## src/rtl/piscaleds1_pkg.sv

```systemverilog
// Shared widths, types and orientation codes for the piscaleds1 triangle-area engine.
// Optional orientation output is enabled by defining PISCALEDS1_ORIENT_EN.
package piscaleds1_pkg;
  localparam int CW = 11;
  localparam int AW = 2*CW-1;
  localparam int DW = 2*CW+2;

  typedef logic        [0:CW-1] coord_t;
  typedef logic        [0:AW-1] area_t;
  typedef logic signed [DW-1:0] det_t;
  typedef logic signed [CW:0]   diff_t;

  localparam logic [1:0] ORIENT_COL = 2'b00;
  localparam logic [1:0] ORIENT_CCW = 2'b01;
  localparam logic [1:0] ORIENT_CW  = 2'b10;

  // Unsigned coordinates widened by one bit so the difference is exact and signed.
  function automatic diff_t sub_u(input coord_t a, input coord_t b);
    return diff_t'({1'b0, a}) - diff_t'({1'b0, b});
  endfunction
endpackage

```

## src/rtl/piscaleds1_tri_det.sv

```systemverilog
// Stages S1+S2: cross-product terms, then the registered signed determinant.
module tri_det
  import piscaleds1_pkg::*;
(
  input  logic   CLOCK_50,
  input  logic   rst_n,
  input  logic   in_valid,
  input  coord_t ax,
  input  coord_t ay,
  input  coord_t bx,
  input  coord_t by,
  input  coord_t cx,
  input  coord_t cy,
  output logic   det_valid,
  output det_t   det
);
  det_t       p1_d, p1_q, p2_d, p2_q, det_d, det_q;
  logic [1:0] vld_pipe_d, vld_pipe_q;

  // (b-a)x(c-a) form: products fit in 23 bits signed, difference in 24.
  always_comb begin
    p1_d       = p1_q;
    p2_d       = p2_q;
    det_d      = det_q;
    vld_pipe_d = {vld_pipe_q[0], in_valid};
    if (in_valid) begin
      p1_d = det_t'(sub_u(bx, ax)) * det_t'(sub_u(cy, ay));
      p2_d = det_t'(sub_u(cx, ax)) * det_t'(sub_u(by, ay));
    end
    if (vld_pipe_q[0])
      det_d = p1_q - p2_q;
  end

  always_ff @(posedge CLOCK_50) begin
    if (!rst_n) begin
      p1_q       <= '0;
      p2_q       <= '0;
      det_q      <= '0;
      vld_pipe_q <= '0;
    end else begin
      p1_q       <= p1_d;
      p2_q       <= p2_d;
      det_q      <= det_d;
      vld_pipe_q <= vld_pipe_d;
    end
  end

  assign det_valid = vld_pipe_q[1];
  assign det       = det_q;
endmodule

```

## src/rtl/piscaleds1.sv

```systemverilog
// Pipelined triangle area: floor(|det|/2) with fixed 3-cycle latency.
// Define PISCALEDS1_ORIENT_EN to add the winding-direction output 'orient'.
module piscaleds1
  import piscaleds1_pkg::*;
(
  input  logic   CLOCK_50,
  input  logic   rst_n,
  input  logic   in_valid,
  input  coord_t ax,
  input  coord_t ay,
  input  coord_t bx,
  input  coord_t by,
  input  coord_t cx,
  input  coord_t cy,
  output logic   out_valid,
  output area_t  area
`ifdef PISCALEDS1_ORIENT_EN
  ,
  output logic [1:0] orient
`endif
);
  logic  det_valid;
  det_t  det, mag;
  logic  out_valid_d, out_valid_q;
  area_t area_d, area_q;

  tri_det u_tri_det (
    .CLOCK_50  (CLOCK_50),
    .rst_n     (rst_n),
    .in_valid  (in_valid),
    .ax        (ax),
    .ay        (ay),
    .bx        (bx),
    .by        (by),
    .cx        (cx),
    .cy        (cy),
    .det_valid (det_valid),
    .det       (det)
  );

  // |det| never exceeds (2^CW-1)^2, so negation cannot overflow.
  always_comb begin
    mag         = det[DW-1] ? -det : det;
    out_valid_d = det_valid;
    area_d      = area_q;
    if (det_valid)
      area_d = area_t'(mag >> 1);
  end

  always_ff @(posedge CLOCK_50) begin
    if (!rst_n) begin
      out_valid_q <= 1'b0;
      area_q      <= '0;
    end else begin
      out_valid_q <= out_valid_d;
      area_q      <= area_d;
    end
  end

  assign out_valid = out_valid_q;
  assign area      = area_q;

`ifdef PISCALEDS1_ORIENT_EN
  logic [1:0] orient_d, orient_q;

  always_comb begin
    orient_d = orient_q;
    if (det_valid) begin
      if (det[DW-1])      orient_d = ORIENT_CW;
      else if (det != '0) orient_d = ORIENT_CCW;
      else                orient_d = ORIENT_COL;
    end
  end

  always_ff @(posedge CLOCK_50) begin
    if (!rst_n) orient_q <= ORIENT_COL;
    else        orient_q <= orient_d;
  end

  assign orient = orient_q;
`endif
endmodule

```

## config.mk

```make
export PLATFORM = ihp-sg13g2
export DESIGN_NAME = piscaleds1
export DESIGN_NICKNAME = d
export VERILOG_FILES = /design/src/rtl/piscaleds1_pkg.sv /design/src/rtl/piscaleds1_tri_det.sv /design/src/rtl/piscaleds1.sv
export SDC_FILE = /design/constraint.sdc
export NUM_CORES = 1
export LEC_CHECK = 0
export BUFFER_PORTS_ARGS = -buffer_cell sg13g2_buf_2
export CAP_MARGIN = 20
export CELL_PAD_IN_SITES_DETAIL_PLACEMENT = 1
export CELL_PAD_IN_SITES_GLOBAL_PLACEMENT = 2
export CORE_MARGIN = 22
export CORE_UTILIZATION = 40
export CTS_CLUSTER_DIAMETER = 120
export DETAILED_ROUTE_END_ITERATION = 10
export GPL_TIMING_DRIVEN = 0
export PLACE_DENSITY_LB_ADDON = 0.1
export SLEW_MARGIN = 0
export SYNTH_ARGS = -nofsm -noshare
export SYNTH_HDL_FRONTEND = slang
export SYNTH_SLANG_ARGS = --single-unit
```

## constraint.sdc

```tcl
create_clock -name CLOCK_50 -period 6.8 [get_ports CLOCK_50]
set_clock_uncertainty 0.05 [all_clocks]
set_input_delay 1.36 -clock CLOCK_50 [delete_from_list [all_inputs] [get_ports CLOCK_50]]
set_output_delay 1.36 -clock CLOCK_50 [all_outputs]
set_load 0.05 [all_outputs]
```

Word level (Yosys, flattened, before mapping)
Cells that the tools add are included.
Word-level totals
  output and inout bits: 22
  word-level logic and storage cells: 15
  register bits after elaboration: 96
Operators by class
  $mul: 2
  multiplexer cells: 1
  add/sub/neg operators: 6
Operators by type and width (number)
  12-bit by 12-bit multiplier with 24-bit output: 2
  11-bit by 11-bit subtractor with 12-bit output: 4
  24-bit subtractor: 1
  22-bit 2-to-1 mux: 1
  22-bit negator: 1

Depth between registers and ports, before layout
Gate-level depths: netlist of run 1.
  depth after elaboration: 2
  mapped depth: 45

Hierarchy
Synthesis of run 1 repeated with hierarchy kept, for this count alone.
Unflattened totals
  cell total of the unflattened synthesis: 4153
  area, all modules: 44703.8 µm²
Modules (own cells, without submodules)
  tri_det: area an instance 42169.2 µm², instances 1, cells each 3985
  piscaleds1: area an instance 2534.6 µm², instances 1, cells each 168

Worst setup path after synthesis of run 1
Ideal clock, no wire load.
  path kind: input to register
  from: input cy[0]
  to: register u_tri_det.p1_q[22]
  stages: 43
  slack: 0.811 ns
  arrival time: 5.815 ns
  path buffers: 12
  setup time: 0.123 ns
  cell sequence: buf_8 > nand2b_2 > buf_8 > a221oi_1 > buf_4 > or3_2 > buf_8 > a221oi_1 > buf_4 > buf_4 > nand2_1 > xnor2_1 > xor2_1 > nand3_1 > and3_1 > buf_4 > or3_1 > and4_1 > (+7 left out) > a221oi_1 > buf_4 > o21ai_1 > and4_1 > buf_1 > nor4_1 > or3_2 > a221oi_1 > buf_4 > o21ai_1 > o21ai_1 > a21oi_2 > a21oi_2 > o21ai_1 > a22oi_1 > xnor2_1 > a21oi_2 > nor2_2
Between the ends
  cells in the longest elaborated chain, start to end: 2
RTL lines
  from (decl): line piscaleds1.sv:14  | input coord_t cy,
  11-bit by 11-bit subtractor with 12-bit output: line piscaleds1_pkg.sv:19  | return diff_t'({1'b0, a}) - diff_t'({1'b0, b});
  12-bit by 12-bit multiplier with 24-bit output: line piscaleds1_tri_det.sv:27  | p1_d = det_t'(sub_u(bx, ax)) * det_t'(sub_u(cy, ay));
  to (signal assigned): line piscaleds1_tri_det.sv:41  | p1_q <= p1_d;
  to (decl): line piscaleds1_tri_det.sv:17  | det_t p1_d, p1_q, p2_d, p2_q, det_d, det_q;
Every way passes these cells.
A chain may end at the register's enable or synchronous reset.

Worst setup path in the final report of run 1
  from: input ax[0]
  to: register u_tri_det.p1_q[22]
Between the ends
  cells in the longest elaborated chain, start to end: 2
RTL lines
  from (decl): line piscaleds1.sv:9  | input coord_t ax,
  11-bit by 11-bit subtractor with 12-bit output: line piscaleds1_pkg.sv:19
  12-bit by 12-bit multiplier with 24-bit output: line piscaleds1_tri_det.sv:27
Every way passes these cells.

==> results of run 1 <==
-- repair_timing --
item,4_1_cts,5_1_grt
setup buffers,28,150
hold endpoints to repair,0,0
setup endpoints to repair,7,9
resized for setup,27,183
pin swaps,23,156
-- worst max path at each step --
stage,from,end,slack (ns),depth (start not counted)
floorplan,cy[0],u_tri_det.p1_q[22],0.81,43
global placement,ay[2],u_tri_det.p2_q[22],-0.04,39
detailed placement,ax[3],u_tri_det.p1_q[22],-0.70,42
CTS,ay[4],u_tri_det.p2_q[22],0.004,40
global route,by[0],u_tri_det.p2_q[22],-0.1,43
finish,ax[0],u_tri_det.p1_q[22],0.29,43
-- state kept, by name, indices dropped and copies added (netlist names) --
register,count
u_tri_det.p1_q,23
out_valid,1
u_tri_det.p2_q,23
u_tri_det.vld_pipe_q,2
area,21
u_tri_det.det,23
-- synth_stat cells --
master / instances / area share, %
a21o_1: 126 / 3.4
dfrbpq_1: 93 / 9.8
inv_2: 3 / 0.047
o21ai_1: 409 / 8.0
nand4_1: 55 / 1.3
buf_8: 29 / 1.5
a21oi_2: 19 / 0.59
tiehi: 1 / 0.016
or3_2: 4 / 0.12
nor3_1: 112 / 2.2
nand2_1: 498 / 7.8
nor2_1: 437 / 6.8
nand3_1: 166 / 3.2
nand3b_1: 13 / 0.35
a22oi_1: 82 / 1.9
mux2_1: 33 / 1.3
or4_1: 15 / 0.47
buf_2: 109 / 2.1
nand2_2: 9 / 0.21
nand2b_1: 115 / 2.2
inv_1: 107 / 1.2
nand2b_2: 5 / 0.16
nor2_2: 12 / 0.28
or2_1: 45 / 0.88
nor2b_1: 123 / 2.4
xor2_1: 140 / 4.4
and3_1: 34 / 0.93
nor4_1: 27 / 0.63
a221oi_1: 95 / 3.0
buf_4: 58 / 1.8
and2_1: 88 / 1.7
or3_1: 40 / 1.1
xnor2_1: 467 / 15
nor2b_2: 5 / 0.14
and2_2: 1 / 0.023
buf_1: 378 / 5.9
a21oi_1: 345 / 6.7
nor3_2: 7 / 0.25
and4_1: 22 / 0.68
nor4_2: 2 / 0.093
-- layout make-up --
class	count	area (um2)
fill	9204	64300
multi-input combinational	3551	36600
buffer	559	5300
sequential	93	4560
timing repair buffer	371	3260
clock buffer	17	771
tie	93	675
inverter	110	604
clock inverter	3	16.3
-- cell families (layout without fill, tap and decap cells) --
kind of cell,count (synthesis),count (layout),synth area share [%]
XOR/XNOR,607,607,18.9
AO/OA/AOI/OAI,1076,1076,23.6
multiplexers,33,33,1.28
other,1,93,0.0156
flip-flops,93,93,9.77
AND/OR/NAND/NOR,1835,1835,33.9
buffers and inverters,684,1060,12.6
-- per-stage QoR --
| stage | setup TNS [ns] | std cells | cell area [um2] | hold WS (ns) | util (%) |
|---|---|---|---|---|---|
| after CTS | 0 | 4664 | 49900 | 0.256 | 43.0 |
| after global placement | -0.0397 | 4462 | 47700 | 0.251 | 41.1 |
| after global routing | -0.195 | 4797 | 51800 | 0.285 | 44.6 |
| final | 0 | 4797 | 51800 | 0.253 | 44.6 |
| after detailed placement | -3.10 | 4616 | 48800 | 0.247 | 42.0 |
| after floorplan | 0 | 4421 | 47300 | 0.235 | - |
-- worst max-delay path: cells and delay by family --
kind            cells  cell delay [ns]
xor+xnor            2             0.26
simple gates       11             1.63
buf+inv            12             1.15
compound gates     18             2.13
-- routing by layer --
| metal | track usage (%) | vias up |
|---|---|---|
| Metal3 | 20.1 | 482 |
| Metal5 | 0.119 | - |
| Metal1 | - | 15314 |
| Metal2 | 26.4 | 13728 |
| Metal4 | 0.352 | 32 |
==> impl_metrics.csv, run 1 <==
group,metric,value,unit
floorplan,start_util,40.2,%
worst_hold_path,hold_path_depth,2,
grt,grt-ovfl-total,0,
clock_network,ctsHoldBuffers,0,
clock_network,cts.sink_count,93,
routing,drc,0,
routing,drt-total-wl,137000,um
clock_network,h-tree-depth,4,
grt,antenna_found_initial,0,
setup_path,cpMaxStageDelayCell,"or4_1",
timing,drv_slew,0,
logic_synthesis,synth_cells,4329,
routing,firstDrtPassIters,5,
setup_path,cp_max_fo,8,
logic_synthesis,ys_ff_latch,93,
routing,viasPerCell,6.16,
placed_design,io_buffers,41,
clock_network,clk_pin_slew,0.03,ns
logic_synthesis,synth.avg_cell_area,10.8,um2
timing,period_minus_slack,6.51,ns
logic_synthesis,synth-warning-count,1,
setup_path,cp.required,6.84,ns
floorplan,die_area,0.149,mm2
setup_path,slowest_delay,0.28,ns
grt,first_global_vias,30356,
clock_network,cts_tree,"built",
setup_path,r2r-end,"u_tri_det.det[23]",
setup_path,start_kind,"primary input",
placed_design,gp_congestion,0.510,
setup_path,crit_top_cell,"o21ai_1",
logic_synthesis,syn_area,0.0466,mm2
layout,nNetsFinal,4865,
placed_design,pre_cts_ws,-0.696,ns
layout,diodes,0,
routing,vias,29556,
worst_hold_path,min_to,"area[8]",
timing,tightest_slew,0.596,ns
layout,drive_gt1_share,10.4,%
timing,setup_violations,0,
logic_synthesis,ys_seq_area_share,9.77,%
floorplan,fp.dieH,385,um
placed_design,dp_hpwl,117000,um
routing,final_antenna_net_count,0,
routing,drt-initial-drc-count,1413,
grt,grt_pass1_wl,205000,um
routing,wl_metal2,67800,um
routing,dr_wl_metal4,3780,um
timing,hold_violations,0,
setup_path,r2r_start,"u_tri_det.p2_q[0]",
setup_path,r2r_cells,33,
layout,final_common_cell,"buf_1",
timing,fin_crit_sh,95.8,%
layout,area_growth,11.0,%
floorplan,die_x,385,um
clock_network,cts_buffer_depth,2,
grt,grt_max_degree,17,
clock_network,clk_latency,0.22,ns
floorplan,coreArea,0.116,mm2
setup_path,critPathKind,"in2reg",
setup_path,cp_data_arrival_time,6.55,ns
routing,wl_metal3,64900,um
setup_path,rrSetupSlack,2.08,ns
logic_synthesis,ys_types,40,
floorplan,tap-cell-count,0,
worst_hold_path,hold_class,"reg2reg",
clock_network,root_buffer,"buf_16",
timing,fin_ws,0.289,ns
outcome,status,"finished with violations",
setup_path,critPathCaptureType,"flop",
routing,topRoutingLayerUsed,"Metal5",
timing,drv_fanout,1,
outcome,violations,"max-fanout violations",
floorplan,num_rows,90,
grt,track_usage,11.6,%
routing,routedWlPerCell,28.6,um
worst_hold_path,min_from,"area[8]",
job,cap_violations,0,
timing,fmax,154,MHz
timing,slew_headroom,76.2,%
layout,final_cell_mix,"buf_1, nand2_1, xnor2_1",
clock_network,cts_buffers,17,
floorplan,ios,91,
Power of run 1 is left out: the tool's default activity adds up to more than one toggle a clock period on the data nets, which glitch-free logic cannot reach.
==> run 2, diff against run 1 <==
--- a/config.mk
+++ b/config.mk
@@ -5,12 +5,13 @@
 export SDC_FILE = /design/constraint.sdc
 export NUM_CORES = 1
 export LEC_CHECK = 0
+export ABC_AREA = 1
 export BUFFER_PORTS_ARGS = -buffer_cell sg13g2_buf_2
 export CAP_MARGIN = 20
 export CELL_PAD_IN_SITES_DETAIL_PLACEMENT = 1
 export CELL_PAD_IN_SITES_GLOBAL_PLACEMENT = 2
 export CORE_MARGIN = 22
-export CORE_UTILIZATION = 40
+export CORE_UTILIZATION = 38
 export CTS_CLUSTER_DIAMETER = 120
 export DETAILED_ROUTE_END_ITERATION = 10
 export GPL_TIMING_DRIVEN = 0
==> impl_metrics.csv, run 2 <==
group,metric,value,unit
clock_network,cts_setup_buffers,0,
clock_network,ctsHoldBuffers,0,
layout,final_cell_mix,"nand2_1, nor2_1, inv_1",
routing,final_antenna_net_count,0,
setup_path,slowest_delay,0.26,ns
setup_path,critPathCaptureType,"flop",
placed_design,pre_cts_ws,0.542,ns
placed_design,gp_congestion,0.521,
logic_synthesis,ys_types,32,
logic_synthesis,synth.area.top_cells,"xnor2_1, dfrbpq_1, nand2_1",
layout,diodes,0,
placed_design,post_dp_cell_area,0.0353,mm2
floorplan,die_x,340,um
logic_synthesis,ys_top_cells_by_count,"nand2_1, nor2_1, inv_1",
routing,routedWlPerCell,24.2,um
setup_path,critPathKind,"in2reg",
routing,wl_metal3,37900,um
floorplan,fp.dieH,340,um
grt,track_usage,9.36,%
floorplan,die_area,0.116,mm2
setup_path,crit_top_cell,"nand2_2",
placed_design,io_buffers,84,
timing,hold_violations,0,
outcome,status,"finished with violations",
routing,firstDrtPassIters,4,
grt,grt_max_degree,17,
logic_synthesis,synth-warning-count,1,
timing,setup_violations,0,
layout,area_growth,8.08,%
timing,drv_slew,0,
clock_network,clk_pin_slew,0.03,ns
routing,drt-initial-drc-count,743,
routing,wl_metal2,44100,um
grt,antenna_found_initial,1,
logic_synthesis,synth_most_common_cell,"nand2_1",
setup_path,cp_data_arrival_time,5.99,ns
clock_network,cts_buffer_depth,2,
floorplan,tap-cell-count,0,
setup_path,start_kind,"primary input",
timing,fmax,168,MHz
layout,n_fill_cell,7007,
grt,grt_pass1_wl,131000,um
grt,grt-ovfl-total,0,
timing,period_minus_slack,5.95,ns
logic_synthesis,ys.flop_type,"dfrbpq_1",
job,cap_violations,0,
clock_network,cts_tree,"built",
setup_path,cp_max_fo,8,
clock_network,root_buffer,"buf_16",
floorplan,start_util,38.2,%
setup_path,cpMaxStageDelayCell,"o21ai_1",
logic_synthesis,synth_cells,3182,
logic_synthesis,yosysTopAreaCell,"xnor2_1",
outcome,violations,"max-fanout violations",
placed_design,dp_hpwl,74500,um
worst_hold_path,hold_class,"reg2reg",
logic_synthesis,syn_area,0.0334,mm2
grt,first_global_vias,20526,
timing,fin_crit_sh,87.6,%
routing,viasPerCell,5.55,
layout,final_common_cell,"nand2_1",
logic_synthesis,ys_ff_latch,93,
clock_network,h-tree-depth,4,
floorplan,coreArea,0.0873,mm2
timing,fin_tns_setup,0,ns
layout,post-route-util,41.3,%
logic_synthesis,synth_top_area_share,13.9,%
logic_synthesis,synth.avg_cell_area,10.5,um2
floorplan,ios,91,
timing,drv_fanout,1,
logic_synthesis,ys_seq_area_share,13.6,%
setup_path,cp.required,6.84,ns
layout,drive_gt1_share,8.91,%
clock_network,cts_buffers,17,
routing,drc,0,
timing,tightest_slew,0.455,ns
timing,slew_headroom,81.8,%
routing,drt-total-wl,83300,um
routing,vias,19115,
layout,nNetsFinal,3512,
layout,finalInstanceArea,0.0361,mm2
timing,rsz0062_at_grt,"false",
clock_network,clk_latency,0.21,ns
clock_network,cts.sink_count,93,
clock_network,ctsResizeCount,0,
timing,fin_ws,0.846,ns
routing,dr_wl_metal4,1260,um
floorplan,num_rows,78,
## run 2: changes by cell type in the layout (fill, tap and decap cells not counted), sizes merged, moves of 95 or more
cell / change
nand2: +168
buf: -666
o21ai: -271
inv: +252
a221oi: -95
a21oi: -105
xnor2: -147
nor3: -110
## run 2: stage by stage
step                hold WS (ns)  cells
finish                     0.263   3444
floorplan                  0.232   3274
global route               0.284   3444
global placement           0.247   3358
detailed placement         0.259   3424
CTS                        0.266   3444
## run 2: final cells by class
class / count / area [um2] / area share (%)
buffer: 114 / 1160 / 3.22
clock buffer: 17 / 771 / 2.14
clock inverter: 3 / 16.3 / 0.0453
inverter: 362 / 2060 / 5.72
multi-input combinational: 2612 / 25600 / 70.9
sequential: 93 / 4560 / 12.6
tie: 93 / 675 / 1.87
timing repair buffer: 150 / 1240 / 3.44
## run 2: worst paths after layout
check,start,endpoint,slack [ns],cells past startpoint
worst max-delay path,ay[1],u_tri_det.p1_q[22],0.85,46
worst min-delay path,u_tri_det.p2_q[15],u_tri_det.p2_q[15],0.26,2
worst max register to register,u_tri_det.p2_q[1],u_tri_det.det[23],3.46,31
worst min register to register,u_tri_det.p2_q[15],u_tri_det.p2_q[15],0.26,2
## run 2: critical path, delay by kind of cell
kind	cells	cell delay, ns
buffers and inverters	5	0.58
AO/OA/AOI/OAI	6	0.84
AND/OR/NAND/NOR	32	2.73
XOR/XNOR	3	0.51
## run 2: kinds of logic (layout without fill, tap and decap cells)
logic type                count (synthesis)  count (layout)  synth area share [%]
AOI/OAI and AO/OA                       470             470                  13.6
xor gates and xnor gates                553             553                  24.0
buffers and inverters                   476             646                  9.66
and+or+nand+nor                        1589            1589                  39.0
other                                     1              93                0.0217
DFF                                      93              93                  13.6
## run 2: metal layers
layer	GRT usage, %	share of wire [%]	up-vias
Metal5	0	0	-
Metal4	0.168	1.5	0
Metal3	15.8	46	184
Metal2	22.0	53	8496
Metal1	-	-	10435
Power of run 2 is left out for the same reason.
==> run 3, diff against run 2 <==
--- a/config.mk
+++ b/config.mk
@@ -5,13 +5,12 @@
 export SDC_FILE = /design/constraint.sdc
 export NUM_CORES = 1
 export LEC_CHECK = 0
-export ABC_AREA = 1
 export BUFFER_PORTS_ARGS = -buffer_cell sg13g2_buf_2
 export CAP_MARGIN = 20
 export CELL_PAD_IN_SITES_DETAIL_PLACEMENT = 1
 export CELL_PAD_IN_SITES_GLOBAL_PLACEMENT = 2
 export CORE_MARGIN = 22
-export CORE_UTILIZATION = 38
+export CORE_UTILIZATION = 40
 export CTS_CLUSTER_DIAMETER = 120
 export DETAILED_ROUTE_END_ITERATION = 10
 export GPL_TIMING_DRIVEN = 0
==> constraint.sdc (replaced) <==
create_clock -name CLOCK_50 -period 5.89 [get_ports CLOCK_50]
set_clock_uncertainty 0.05 [all_clocks]
set_input_delay 1.178 -clock CLOCK_50 [delete_from_list [all_inputs] [get_ports CLOCK_50]]
set_output_delay 1.178 -clock CLOCK_50 [all_outputs]
set_load 0.05 [all_outputs]
==> impl_metrics.csv, run 3 (synthesized netlist as in run 1, its figures left out) <==
group,metric,value,unit
clock_network,cts.sink_count,93,
timing,hold_violations,0,
worst_hold_path,min_to,"area[8]",
clock_network,clk_pin_slew,0.03,ns
placed_design,gp_congestion,0.510,
placed_design,io_buffers,41,
floorplan,die_area,0.149,mm2
setup_path,critPathKind,"in2reg",
routing,drt-total-wl,145000,um
layout,n_fill_cell,9160,
setup_path,cpMaxStageDelayCell,"xnor2_1",
grt,antenna_found_initial,0,
floorplan,num_rows,90,
clock_network,ctsHoldBuffers,0,
grt,track_usage,12.4,%
worst_hold_path,hold_class,"reg2reg",
layout,diodes,0,
setup_path,r2r_start,"u_tri_det.p2_q[0]",
routing,drc,0,
worst_hold_path,min_from,"area[8]",
setup_path,cp_max_fo,8,
setup_path,crit_family,"compound AO/OA/AOI/OAI gates",
worst_hold_path,hold_path_depth,2,
clock_network,cts_buffers,17,
job,cap_violations,0,
clock_network,cts_tree,"built",
routing,routedWlPerCell,28.6,um
setup_path,r2r_cells,33,
outcome,violations,"max-fanout violations, negative setup slack",
layout,area_growth,17.5,%
floorplan,start_util,40.2,%
clock_network,clk_latency,0.22,ns
timing,fin_ws,-0.446,ns
layout,final_common_cell,"buf_1",
setup_path,crit_top_cell,"a221oi_1",
grt,grt_max_degree,17,
routing,drt-initial-drc-count,1486,
floorplan,tap-cell-count,0,
grt,grt-ovfl-total,0,
clock_network,h-tree-depth,4,
timing,tightest_slew,0.508,ns
placed_design,dp.cells,4616,
setup_path,cp.required,5.93,ns
timing,slew_headroom,79.7,%
timing,rsz0062_at_grt,"true",
clock_network,root_buffer,"buf_16",
outcome,status,"finished with violations",
timing,whs,0.253,ns
grt,grt_pass1_wl,219000,um
timing,setup_violations,10,
layout,drive_gt1_share,12.4,%
setup_path,slowest_delay,0.20,ns
setup_path,start_kind,"primary input",
layout,final_cell_mix,"buf_1, nand2_1, xnor2_1",
setup_path,rrSetupSlack,1.18,ns
setup_path,r2r-end,"u_tri_det.det[23]",
clock_network,cts_buffer_depth,2,
timing,drv_slew,0,
setup_path,cp_num_buf_inv,13,
setup_path,critPathCaptureType,"flop",
routing,vias,30980,
floorplan,coreArea,0.116,mm2
routing,firstDrtPassIters,4,
routing,viasPerCell,6.11,
timing,drv_fanout,1,
floorplan,fp.dieH,385,um
timing,fin_crit_sh,108,%
layout,stdcell_count,5071,
floorplan,die_x,385,um
placed_design,dp_hpwl,117000,um
floorplan,ios,91,
layout,nNetsFinal,5139,
routing,final_antenna_net_count,0,
setup_path,cp_data_arrival_time,6.38,ns
timing,period_minus_slack,6.34,ns
timing,fmax,158,MHz
grt,first_global_vias,31956,
timing,fin_tns_setup,-2.46,ns
[run 3: changes by cell type in the layout (fill, tap and decap cells not counted), moves of 89 or more]
cell | before | now
a221oi_1 | 0 | 95
buf_1 | 135 | 801
buf_2 | 104 | 244
inv_1 | 349 | 108
nand2_1 | 577 | 470
nor3_1 | 9 | 98
o21ai_1 | 138 | 409
xnor2_1 | 320 | 467
xor2_1 | 233 | 140
[run 3: metrics by stage]
step	util, %	setup slack (ns)	area (um2)
finish	47.2	-0.446	54800
global route	47.2	-0.800	54800
CTS	46.5	-0.267	54000
detailed placement	42.0	-1.42	48800
global placement	41.1	-0.768	47700
floorplan	-	0.0832	47300
[run 3: worst max path at each step]
stage	slack, ns	start	to	depth (start not counted)
2_1_floorplan	0.08	cy[0]	u_tri_det.p1_q[22]	43
3_3_place_gp	-0.77	ay[2]	u_tri_det.p2_q[22]	39
3_5_place_dp	-1.42	ax[3]	u_tri_det.p1_q[22]	42
4_1_cts	-0.27	ax[0]	u_tri_det.p1_q[22]	42
5_1_grt	-0.80	cy[0]	u_tri_det.p1_q[22]	42
6_report	-0.45	cy[0]	u_tri_det.p1_q[22]	42
[run 3: area by class of cell]
type / instances / area (um2) / share of cell area (%)
Clock buffer: 17 / 771 / 1.41
Tie cell: 93 / 675 / 1.23
Clock inverter: 3 / 16.3 / 0.0298
Timing Repair Buffer: 690 / 6250 / 11.4
Buffer: 514 / 5040 / 9.20
Multi-Input combinational cell: 3551 / 36900 / 67.3
Sequential cell: 93 / 4560 / 8.31
Inverter: 110 / 608 / 1.11
[run 3: what timing repair did]
action,CTS,global route
setup endpoints to repair,16,19
setup buffers,425,157
pin swaps,223,190
gates resized for setup,300,100
[run 3: tightest hold or removal path: stages, from the launching register on]
cell      delay, ns
dfrbpq_1       0.17
nand2b_1       0.04
a21oi_1        0.05
[run 3: per-layer routing]
layer	routed length, um	global-route usage [%]
Metal2	72500	29.0
Metal3	66100	20.6
Metal4	5360	0.669
Metal5	916	0.183
Power of run 3 is left out for the same reason.
